### config.mk
export PLATFORM = ihp-sg13g2
export DESIGN_NAME = serial_display_driver_flat
export DESIGN_NICKNAME = d
export VERILOG_FILES = /design/src/rtl/display_pkg.sv /design/src/rtl/serial_display_driver_if.sv /design/src/rtl/serial_sck_gen.sv /design/src/rtl/serial_display_driver.sv /design/src/flat_wrapper.sv
export SDC_FILE = /design/constraint.sdc
export NUM_CORES = 1
export LEC_CHECK = 0
export ABC_AREA = 1
export BUFFER_PORTS_ARGS = -buffer_cell sg13g2_buf_4
export CAP_MARGIN = 20
export CORE_MARGIN = 22
export CORE_UTILIZATION = 30
export CTS_BUF_LIST = sg13g2_buf_8
export DETAILED_ROUTE_END_ITERATION = 6
export SYNTH_ARGS = -nofsm -noshare
export SYNTH_HDL_FRONTEND = slang
export SYNTH_SLANG_ARGS = --single-unit
### constraint.sdc
create_clock -name i_clk -period 1 [get_ports i_clk]
set_input_delay 0.2 -clock i_clk [delete_from_list [all_inputs] [get_ports i_clk]]
set_output_delay 0.2 -clock i_clk [all_outputs]
set_load 0.05 [all_outputs]
### src/rtl/display_pkg.sv
// display_pkg -- shared definitions for the serial display driver.
//   MAX7219 register addresses, driver FSM state type, and the power-up
//   init ROM used when DISPLAY_INIT_EN is defined.
package display_pkg;

  localparam logic [3:0] REG_NOOP      = 4'h0;
  localparam logic [3:0] REG_DIGIT0    = 4'h1;
  localparam logic [3:0] REG_DIGIT1    = 4'h2;
  localparam logic [3:0] REG_DIGIT2    = 4'h3;
  localparam logic [3:0] REG_DIGIT3    = 4'h4;
  localparam logic [3:0] REG_DIGIT4    = 4'h5;
  localparam logic [3:0] REG_DIGIT5    = 4'h6;
  localparam logic [3:0] REG_DIGIT6    = 4'h7;
  localparam logic [3:0] REG_DIGIT7    = 4'h8;
  localparam logic [3:0] REG_DECODE    = 4'h9;
  localparam logic [3:0] REG_INTENSITY = 4'hA;
  localparam logic [3:0] REG_SCANLIMIT = 4'hB;
  localparam logic [3:0] REG_SHUTDOWN  = 4'hC;
  localparam logic [3:0] REG_TEST      = 4'hF;

  typedef enum logic [1:0] {
    ST_IDLE,
    ST_SHIFT,
    ST_LATCH
  } state_e;

  localparam int unsigned INIT_LEN = 5;

  // Power-up sequence, sent in index order.
  function automatic logic [15:0] init_word(input logic [2:0] idx);
    logic [15:0] w;
    case (idx)
      3'd0:    w = {4'h0, REG_SHUTDOWN,  8'h01};
      3'd1:    w = {4'h0, REG_SCANLIMIT, 8'h05};
      3'd2:    w = {4'h0, REG_DECODE,    8'hFF};
      3'd3:    w = {4'h0, REG_INTENSITY, 8'h08};
      3'd4:    w = {4'h0, REG_TEST,      8'h00};
      default: w = {4'h0, REG_NOOP,      8'h00};
    endcase
    return w;
  endfunction

endpackage

### src/rtl/serial_display_driver_if.sv
// serial_display_driver_if -- valid/ready word handshake into the driver.
//   word       : command word (addr[11:8], data[7:0])
//   word_valid : word is valid (master -> slave)
//   word_ready : slave accepts word this cycle (slave -> master)
interface serial_display_driver_if #(
  parameter int unsigned WORD_W = 16
);
  logic [WORD_W-1:0] word;
  logic              word_valid;
  logic              word_ready;

  modport master (output word, output word_valid, input word_ready);
  modport slave  (input word, input word_valid, output word_ready);
endinterface

### src/rtl/serial_sck_gen.sv
// serial_sck_gen -- SCK generator for the serial display link.
//   clk_i, rst_ni : system clock, async active-low reset
//   run_i         : high while a frame is shifting; low parks sck at 0
//   sck_o         : shift clock, CLK_DIV cycles low then CLK_DIV cycles high
//   rise_o/fall_o : high in the cycle whose closing edge raises/lowers sck
module serial_sck_gen #(
  parameter int unsigned CLK_DIV = 2
) (
  input  logic clk_i,
  input  logic rst_ni,
  input  logic run_i,
  output logic sck_o,
  output logic rise_o,
  output logic fall_o
);

  localparam int unsigned CNT_W = (CLK_DIV > 1) ? $clog2(CLK_DIV) : 1;

  logic [CNT_W-1:0] cnt_q, cnt_d;
  logic             sck_q, sck_d;
  logic             last;

  assign last   = (cnt_q == CNT_W'(CLK_DIV - 1));
  assign rise_o = run_i && last && !sck_q;
  assign fall_o = run_i && last && sck_q;
  assign sck_o  = sck_q;

  always_comb begin
    cnt_d = cnt_q;
    sck_d = sck_q;
    if (!run_i) begin
      cnt_d = '0;
      sck_d = 1'b0;
    end else if (last) begin
      cnt_d = '0;
      sck_d = !sck_q;
    end else begin
      cnt_d = cnt_q + CNT_W'(1);
    end
  end

  always_ff @(posedge clk_i or negedge rst_ni) begin
    if (!rst_ni) begin
      cnt_q <= '0;
      sck_q <= 1'b0;
    end else begin
      cnt_q <= cnt_d;
      sck_q <= sck_d;
    end
  end

endmodule

### src/rtl/serial_display_driver.sv
// serial_display_driver -- shifts MAX7219 command words MSB-first over a
// 3-wire link (LOAD, DOUT, SCK).
//   i_clk, i_reset_n : system clock, async active-low reset
//   i_en             : low blocks acceptance of new words (frames in flight finish)
//   word_if          : slave side of the word valid/ready handshake
//   o_busy           : frame or init sequence in progress
//   o_serial_dout    : serial data, changes on SCK falling edges
//   o_serial_clk     : SCK, f(i_clk)/(2*CLK_DIV)
//   o_serial_load    : LOAD/CS, low while shifting, high CLK_DIV cycles after
// Frame: SHIFT for 2*CLK_DIV*WORD_W cycles, LATCH for CLK_DIV cycles.
// Optional: define DISPLAY_INIT_EN to auto-send the package init ROM after
// reset release; the handshake stays closed until that sequence ends.
module serial_display_driver
  import display_pkg::*;
#(
  parameter int unsigned CLK_DIV = 2,
  parameter int unsigned WORD_W  = 16
) (
  input  logic                     i_clk,
  input  logic                     i_reset_n,
  input  logic                     i_en,
  serial_display_driver_if.slave   word_if,
  output logic                     o_busy,
  output logic                     o_serial_dout,
  output logic                     o_serial_clk,
  output logic                     o_serial_load
);

  localparam int unsigned HOLD_W = (CLK_DIV > 1) ? $clog2(CLK_DIV) : 1;
  localparam int unsigned BIT_W  = $clog2(WORD_W + 1);

  state_e             state_q, state_d;
  logic [WORD_W-1:0]  shreg_q, shreg_d;
  logic [BIT_W-1:0]   bit_cnt_q, bit_cnt_d;
  logic [HOLD_W-1:0]  hold_q, hold_d;
  logic               load_q, load_d;
  logic               sck_rise, sck_fall;
  logic               ready;
  logic               init_busy;

`ifdef DISPLAY_INIT_EN
  logic               init_pend_q, init_pend_d;
  logic [2:0]         init_idx_q, init_idx_d;

  assign init_busy = init_pend_q;

  always_ff @(posedge i_clk or negedge i_reset_n) begin
    if (!i_reset_n) begin
      init_pend_q <= 1'b1;
      init_idx_q  <= '0;
    end else begin
      init_pend_q <= init_pend_d;
      init_idx_q  <= init_idx_d;
    end
  end
`else
  assign init_busy = 1'b0;
`endif

  serial_sck_gen #(
    .CLK_DIV (CLK_DIV)
  ) u_sck (
    .clk_i  (i_clk),
    .rst_ni (i_reset_n),
    .run_i  (state_q == ST_SHIFT),
    .sck_o  (o_serial_clk),
    .rise_o (sck_rise),
    .fall_o (sck_fall)
  );

  assign ready              = (state_q == ST_IDLE) && i_en && !init_busy;
  assign word_if.word_ready = ready;
  assign o_busy             = (state_q != ST_IDLE) || init_busy;
  assign o_serial_dout      = shreg_q[WORD_W-1];
  assign o_serial_load      = load_q;

  always_comb begin
    state_d   = state_q;
    shreg_d   = shreg_q;
    bit_cnt_d = bit_cnt_q;
    hold_d    = hold_q;
    load_d    = load_q;
`ifdef DISPLAY_INIT_EN
    init_pend_d = init_pend_q;
    init_idx_d  = init_idx_q;
`endif
    case (state_q)
      ST_IDLE: begin
`ifdef DISPLAY_INIT_EN
        if (init_pend_q) begin
          state_d    = ST_SHIFT;
          shreg_d    = WORD_W'(init_word(init_idx_q));
          bit_cnt_d  = '0;
          load_d     = 1'b0;
          init_idx_d = init_idx_q + 3'd1;
          if (init_idx_q == 3'(INIT_LEN - 1)) init_pend_d = 1'b0;
        end else
`endif
        if (word_if.word_valid && ready) begin
          state_d   = ST_SHIFT;
          shreg_d   = word_if.word;
          bit_cnt_d = '0;
          load_d    = 1'b0;
        end
      end
      ST_SHIFT: begin
        // Bits are counted as the display samples them (rising edge); the
        // falling edge after the last sample ends the frame instead of shifting.
        if (sck_rise) bit_cnt_d = bit_cnt_q + BIT_W'(1);
        if (sck_fall) begin
          if (bit_cnt_q == BIT_W'(WORD_W)) begin
            state_d = ST_LATCH;
            load_d  = 1'b1;
            hold_d  = '0;
          end else begin
            shreg_d = {shreg_q[WORD_W-2:0], 1'b0};
          end
        end
      end
      ST_LATCH: begin
        if (hold_q == HOLD_W'(CLK_DIV - 1)) state_d = ST_IDLE;
        else                                hold_d  = hold_q + HOLD_W'(1);
      end
      default: state_d = ST_IDLE;
    endcase
  end

  always_ff @(posedge i_clk or negedge i_reset_n) begin
    if (!i_reset_n) begin
      state_q   <= ST_IDLE;
      shreg_q   <= '0;
      bit_cnt_q <= '0;
      hold_q    <= '0;
      load_q    <= 1'b1;
    end else begin
      state_q   <= state_d;
      shreg_q   <= shreg_d;
      bit_cnt_q <= bit_cnt_d;
      hold_q    <= hold_d;
      load_q    <= load_d;
    end
  end

endmodule

### src/flat_wrapper.sv
// flat-port wrapper written by rule: the top's interface ports become plain ports
module serial_display_driver_flat import display_pkg::*;
#(
  parameter int unsigned CLK_DIV = 2,
  parameter int unsigned WORD_W  = 16
)
  (i_clk, i_reset_n, i_en, o_busy, o_serial_dout, o_serial_clk, o_serial_load, word_if_word, word_if_word_valid, word_if_word_ready);
  serial_display_driver_if #(.WORD_W(WORD_W)) word_if_i ();
  input  logic i_clk;
  input  logic i_reset_n;
  input  logic i_en;
  output logic o_busy;
  output logic o_serial_dout;
  output logic o_serial_clk;
  output logic o_serial_load;
  input wire logic [$bits(word_if_i.word)-1:0] word_if_word;
  input wire logic [$bits(word_if_i.word_valid)-1:0] word_if_word_valid;
  output wire logic [$bits(word_if_i.word_ready)-1:0] word_if_word_ready;
  assign word_if_i.word = word_if_word;
  assign word_if_i.word_valid = word_if_word_valid;
  assign word_if_word_ready = word_if_i.word_ready;
  serial_display_driver #(.CLK_DIV(CLK_DIV), .WORD_W(WORD_W)) u_core (.i_clk(i_clk), .i_reset_n(i_reset_n), .i_en(i_en), .word_if(word_if_i), .o_busy(o_busy), .o_serial_dout(o_serial_dout), .o_serial_clk(o_serial_clk), .o_serial_load(o_serial_load));
endmodule
==> results.json, run 1 <==
{
  "taps": 0,
  "p_clk_frac": 0.300,
  "cts_made_buffers": 5,
  "combPwrFrac": 0.032,
  "ys_seq_area_frac": 0.505,
  "rows": 24,
  "end_kind": "primary output",
  "worst_pin_slew_ps": 148,
  "synth_top_cells_by_count": "nand2_1 (68), dfrbpq_1 (27), inv_1 (24), nand3_1 (21), o21ai_1 (20)",
  "max_clock_freq_mhz": 1070,
  "hold_start": "word_if_word[0]",
  "drtIter0Drc": 50,
  "syn_to_final_growth_pct": 25.6,
  "cts.clk_slew.worst_paths_ps": 30,
  "vias_per_cell": 5.09,
  "yosys_warnings": 1,
  "ctsRootBufferMaster": "buf_8",
  "antenna_found_initial": 0,
  "cts_setup_buffers": 0,
  "regArea_um2": 1330,
  "synth.distinct_cells": 18,
  "syn_inst": 194,
  "pwr-share-seq": 0.668,
  "gp_congestion": 0.477,
  "start_kind": "flop",
  "setup_tns_ps": 0,
  "num_io_pins": 25,
  "slew_viol_final": 0,
  "n_antenna_cell": 0,
  "cp_slowest_cell": "dfrbpq_1",
  "rsz0062_at_grt": "no",
  "port_buffers": 24,
  "setup_violations": 0,
  "postCtsResizedCells": 0,
  "total_power_uw": 2150,
  "core_area_um2": 8450,
  "p_int_uw": 1860,
  "path_cells": "nor2_1, inv_2, nor2b_2, buf_4",
  "vias": 1242,
  "multi_input_area_um2": 1100,
  "crit_type": "flop to primary output",
  "ys_ff_latch": 27,
  "p_per_area_nw_per_um2": 655,
  "routed_wl_mm": 4.62,
  "grt_usage": 0.0357,
  "cts.sinks": 27,
  "ctsHtreeMaxLevel": 2,
  "fill_cells": 562,
  "slew_headroom": 0.941,
  "grt_max_degree": 9,
  "yosysTopAreaCellShare": 0.505,
  "num-nets-final": 263,
  "max_stage_delay_ps": 210,
  "die_h_um": 137,
  "fin_skew_ps": 4.11,
  "start_util": 0.310,
  "drc_errors": 0,
  "synth_top_area_cell": "dfrbpq_1",
  "period_share": 0.931,
  "ir_drop_mv": 4.18,
  "worst-path-buf-inv": 2,
  "cts_tree": "built",
  "fin_cells": 244,
  "startpoint": "u_core.state_q[0]",
  "fp.dieArea_um2": 18900,
  "overflow": 0,
  "whs_ps": 223,
  "critPathRequiredTime_ps": 800,
  "netSwitchingPower_uw": 295,
  "dpl.cell_count": 236,
  "fin_crit_ps": 931,
  "avgSynthCellArea_um2": 13.5,
  "antenna_left": 0,
  "fp.dieW_um": 137,
  "switching_share": 0.137,
  "status": "finished clean",
  "postCtsHoldBufs": 0,
  "synth_most_common_cell": "nand2_1",
  "post_drt_wl_per_cell_um": 18.9,
  "synth_fp_nets": 214,
  "dr.pass1.iters": 4,
  "worstSkewPairLatency_ps": 150,
  "grt_pass1_vias": 1257,
  "drv_fanout": 0,
  "r2r-start": "u_core.state_q[0]",
  "min_path_type": "primary input to flop",
  "cts_buffer_depth": 2,
  "place_hpwl_mm": 3.72,
  "ys_top_cells_by_area": "dfrbpq_1 (51%), nand2_1 (19%), nand3_1 (7.3%), o21ai_1 (6.9%), inv_1 (5.0%)",
  "drive_gt1_frac": 0.209,
  "grt_first_pass_wirelength_mm": 7.39,
  "cp.arrival_ps": 730,
  "cp_max_fo": 3,
  "dominantRegCellSynth": "dfrbpq_1",
  "synthesis.area_um2": 2620,
  "hold_violations": 0,
  "cap_violations": 0,
  "crit_family": "flip-flops",
  "power.leakage_uw": 0.334
}
-- final timing paths --
path / end / slack [ps] / depth (start not counted)
worst min register to register: u_core.u_sck.cnt_q / 270 / 1
worst min-delay path: u_core.shreg_q[0] / 220 / 3
worst max-delay path: word_if_word_ready / 70 / 4
max in group asynchronous: u_core.bit_cnt_q[2] / 530 / 2
min in group asynchronous: u_core.state_q[1] / 250 / 1
worst max register to register: u_core.shreg_q[8] / 80 / 7
-- area by class of cell --
type / count / area share
clock inverters: 3 / 0.00496
repair buffers: 49 / 0.177
inverters: 26 / 0.0447
clock buffers: 5 / 0.0359
flip-flops and latches: 27 / 0.403
multi-input cells: 134 / 0.335
-- stage by stage --
| step | area (µm²) | utilization | worst slack, ps |
|---|---|---|---|
| after floorplan | 2630 | - | 41.0 |
| after global placement | 3140 | 0.372 | 27.3 |
| after detailed placement | 3140 | 0.372 | 6.98 |
| after CTS | 3270 | 0.387 | 30.3 |
| after global routing | 3290 | 0.389 | 4.46 |
| final | 3290 | 0.389 | 69.4 |
-- worst reg2reg max path, stage by stage, from the launching register on --
cell      delay, ps
dfrbpq_1        220
inv_2            50
nor2_2           70
nand3_1         130
buf_4           130
buf_4           100
nand3_1          50
nand2_1          50
-- power groups by stage --
stage          combinational [µW]  sequential (µW)  clock, µW
3_5_place_dp                 70.1             1450          0
2_1_floorplan                8.15             1450          0
4_1_cts                      70.5             1440        659
5_1_grt                      75.1             1440        698
3_3_place_gp                 69.3             1450          0
6_report                     68.8             1440        647
-- metal layers --
metal	up-vias	wire length, µm	part of all wire	track usage
Metal5	-	0	0	0
Metal4	0	40	0.0087	0
Metal3	8	1960	0.42	0.0559
Metal2	504	2620	0.57	0.0914
Metal1	730	-	-	-
-- cell families (layout without fill, tap and decap cells) --
kind of cell	Yosys count	after routing	synth area share
flip-flops	27	27	0.505
AND/OR/NAND/NOR	110	110	0.333
AO/OA/AOI/OAI	24	24	0.0832
buffers and inverters	33	83	0.0783
-- cells in the final DEF (no fill, tap or decap), drive strengths merged --
cell	n
nor3	2
o21ai	20
nand3	21
nand3b	1
dfrbpq	27
buf	54
nor2b	4
a21oi	4
nand2b	1
inv	29
nand4	1
nand2	70
nor2	10
-- registers in the layout (all words and copies together) (netlist names) --
signal                count
u_core.u_sck.sck_o        1
u_core.hold_q             1
u_core.o_serial_load      1
u_core.shreg_q           16
u_core.state_q            2
u_core.u_sck.cnt_q        1
u_core.bit_cnt_q          5
(Power assumes the default switching activity.)
==> run 2: changes to the inputs <==
- CTS_BUF_LIST: sg13g2_buf_8 -> unset
==> results.json, run 2 (same netlist as run 1, synthesis figures left out) <==
{
  "ctsRootBufferMaster": "buf_4",
  "drive_gt1_frac": 0.216,
  "taps": 0,
  "max_clock_freq_mhz": 1060,
  "fin_skew_ps": 7.03,
  "fill_cells": 562,
  "setup_tns_ps": 0,
  "port_buffers": 24,
  "num-nets-final": 264,
  "core_area_um2": 8450,
  "drv_fanout": 0,
  "die_h_um": 137,
  "n_antenna_cell": 0,
  "routed_wl_mm": 4.64,
  "crit_end": "word_if_word_ready",
  "wl_metal3_mm": 1.99,
  "regArea_um2": 1330,
  "startpoint": "u_core.state_q[1]",
  "cp.arrival_ps": 750,
  "layout_commonest_cell": "nand2_1",
  "fin_crit_ps": 945,
  "cts.sinks": 27,
  "status": "finished clean",
  "largest_register_ffs": 16,
  "r2r-start": "u_core.state_q[1]",
  "worstSkewPairLatency_ps": 200,
  "top_layer": "Metal4",
  "grt_usage": 0.0353,
  "grt_max_degree": 9,
  "max_stage_delay_ps": 220,
  "fp.dieW_um": 137,
  "route.metal4.wl_um": 7,
  "gp_congestion": 0.477,
  "rrSetupSlack_ps": 80,
  "vias": 1250,
  "min_path_type": "primary input to flop",
  "syn_to_final_growth_pct": 24.5,
  "start_util": 0.310,
  "wirelength_metal2_mm": 2.64,
  "placed_area_um2": 3140,
  "drtIter0Drc": 36,
  "hold_violations": 0,
  "dr.pass1.iters": 3,
  "post_drt_wl_per_cell_um": 18.9,
  "cts.clk_slew.worst_paths_ps": 50,
  "slew_headroom": 0.938,
  "grt_pass1_vias": 1257,
  "antenna_found_initial": 0,
  "end_kind": "primary output",
  "postCtsHoldBufs": 0,
  "top_register": "u_core.shreg_q",
  "overflow": 0,
  "power.leakage_uw": 0.335,
  "cts_tree": "built",
  "cp_slowest_cell": "dfrbpq_2",
  "reg2regPathDepth": 7,
  "critPathRequiredTime_ps": 800,
  "path_cells": "nor2_2, inv_2, nor2b_2, buf_4",
  "slew_viol_final": 0,
  "antenna_left": 0,
  "place_hpwl_mm": 3.72,
  "whs_ps": 164,
  "cts_made_buffers": 5,
  "layout_common_cells": "nand2_1 (68), buf_4 (32), inv_1 (24), dfrbpq_1 (24), nand3_1 (21)",
  "cts_buffer_depth": 2,
  "num_io_pins": 25,
  "fp.dieArea_um2": 18900,
  "ir_drop_mv": 9.55,
  "cap_violations": 0,
  "rows": 24,
  "worst_pin_slew_ps": 155,
  "reg.largest.list": "u_core.shreg_q x16, u_core.bit_cnt_q x5, u_core.state_q x2",
  "drc_errors": 0,
  "setup_violations": 0,
  "multi_input_area_um2": 1100,
  "p_per_area_nw_per_um2": 598,
  "rsz0062_at_grt": "no",
  "period_share": 0.945,
  "start_kind": "flop",
  "fin_area_um2": 3260,
  "rr_endpoint": "u_core.shreg_q[1]",
  "ctsHtreeMaxLevel": 2,
  "grt_first_pass_wirelength_mm": 7.37,
  "crit_type": "flop to primary output",
  "vias_per_cell": 5.10,
  "cp_max_fo": 4
}
[run 2: cell count changes in the layout (fill, tap and decap cells not counted)]
cell      change
buf_1         +3
buf_4         +5
buf_8         -5
dfrbpq_1      -1
dfrbpq_2      +1
inv_1         -2
nor2_1        -1
nor2_2        +1
[run 2: worst min path at each step]
stage	startpoint	endpoint	slack [ps]	depth (start not counted)
final	word_if_word[0]	u_core.shreg_q[0]	160	3
after global routing	word_if_word[0]	u_core.shreg_q[0]	160	3
after CTS	word_if_word[0]	u_core.shreg_q[0]	160	3
after detailed placement	u_core.u_sck.cnt_q	u_core.u_sck.cnt_q	260	1
after global placement	u_core.u_sck.cnt_q	u_core.u_sck.cnt_q	260	1
after floorplan	u_core.u_sck.cnt_q	u_core.u_sck.cnt_q	250	1
[run 2: cell type report]
cell class	count	area share
Clock buffer	7	0.0267
Multi-Input combinational cell	134	0.339
Inverter	26	0.0451
Sequential cell	27	0.407
Timing Repair Buffer	50	0.180
Clock inverter	1	0.00167
[run 2: repair_timing]
action,CTS,global route
pin swaps,0,3
setup buffers,0,1
gates resized for setup,1,7
setup endpoints to repair,1,18
cloned,0,0
[run 2: worst max-delay path, delay by kind of cell (launching register included)]
kind / cells / cell delay [ps]
DFF: 1 / 220
and+or+nand+nor: 2 / 150
buffers and inverters: 2 / 180
[run 2: where the power goes]
group | total, µW | internal (µW) | switching [µW]
clock network | 450 | 211 | 239
logic | 68.9 | 42.7 | 26.1
registers | 1430 | 1430 | 1.06
total | 1950 | 1680 | 266
[run 2: through the flow]
step / worst slack, ps / utilization / instances / total power, µW
2_1_floorplan: 41.0 / - / 194 / 1460
3_3_place_gp: 27.3 / 0.372 / 236 / 1520
3_5_place_dp: 6.98 / 0.372 / 236 / 1520
4_1_cts: 13.7 / 0.383 / 244 / 1960
5_1_grt: 1.95 / 0.386 / 245 / 2000
6_report: 54.5 / 0.386 / 245 / 1950
[run 2: layer usage]
metal	up-vias	GRT usage
Metal1	729	-
Metal2	519	0.0895
Metal3	2	0.0557
Metal4	0	0
Metal5	-	0
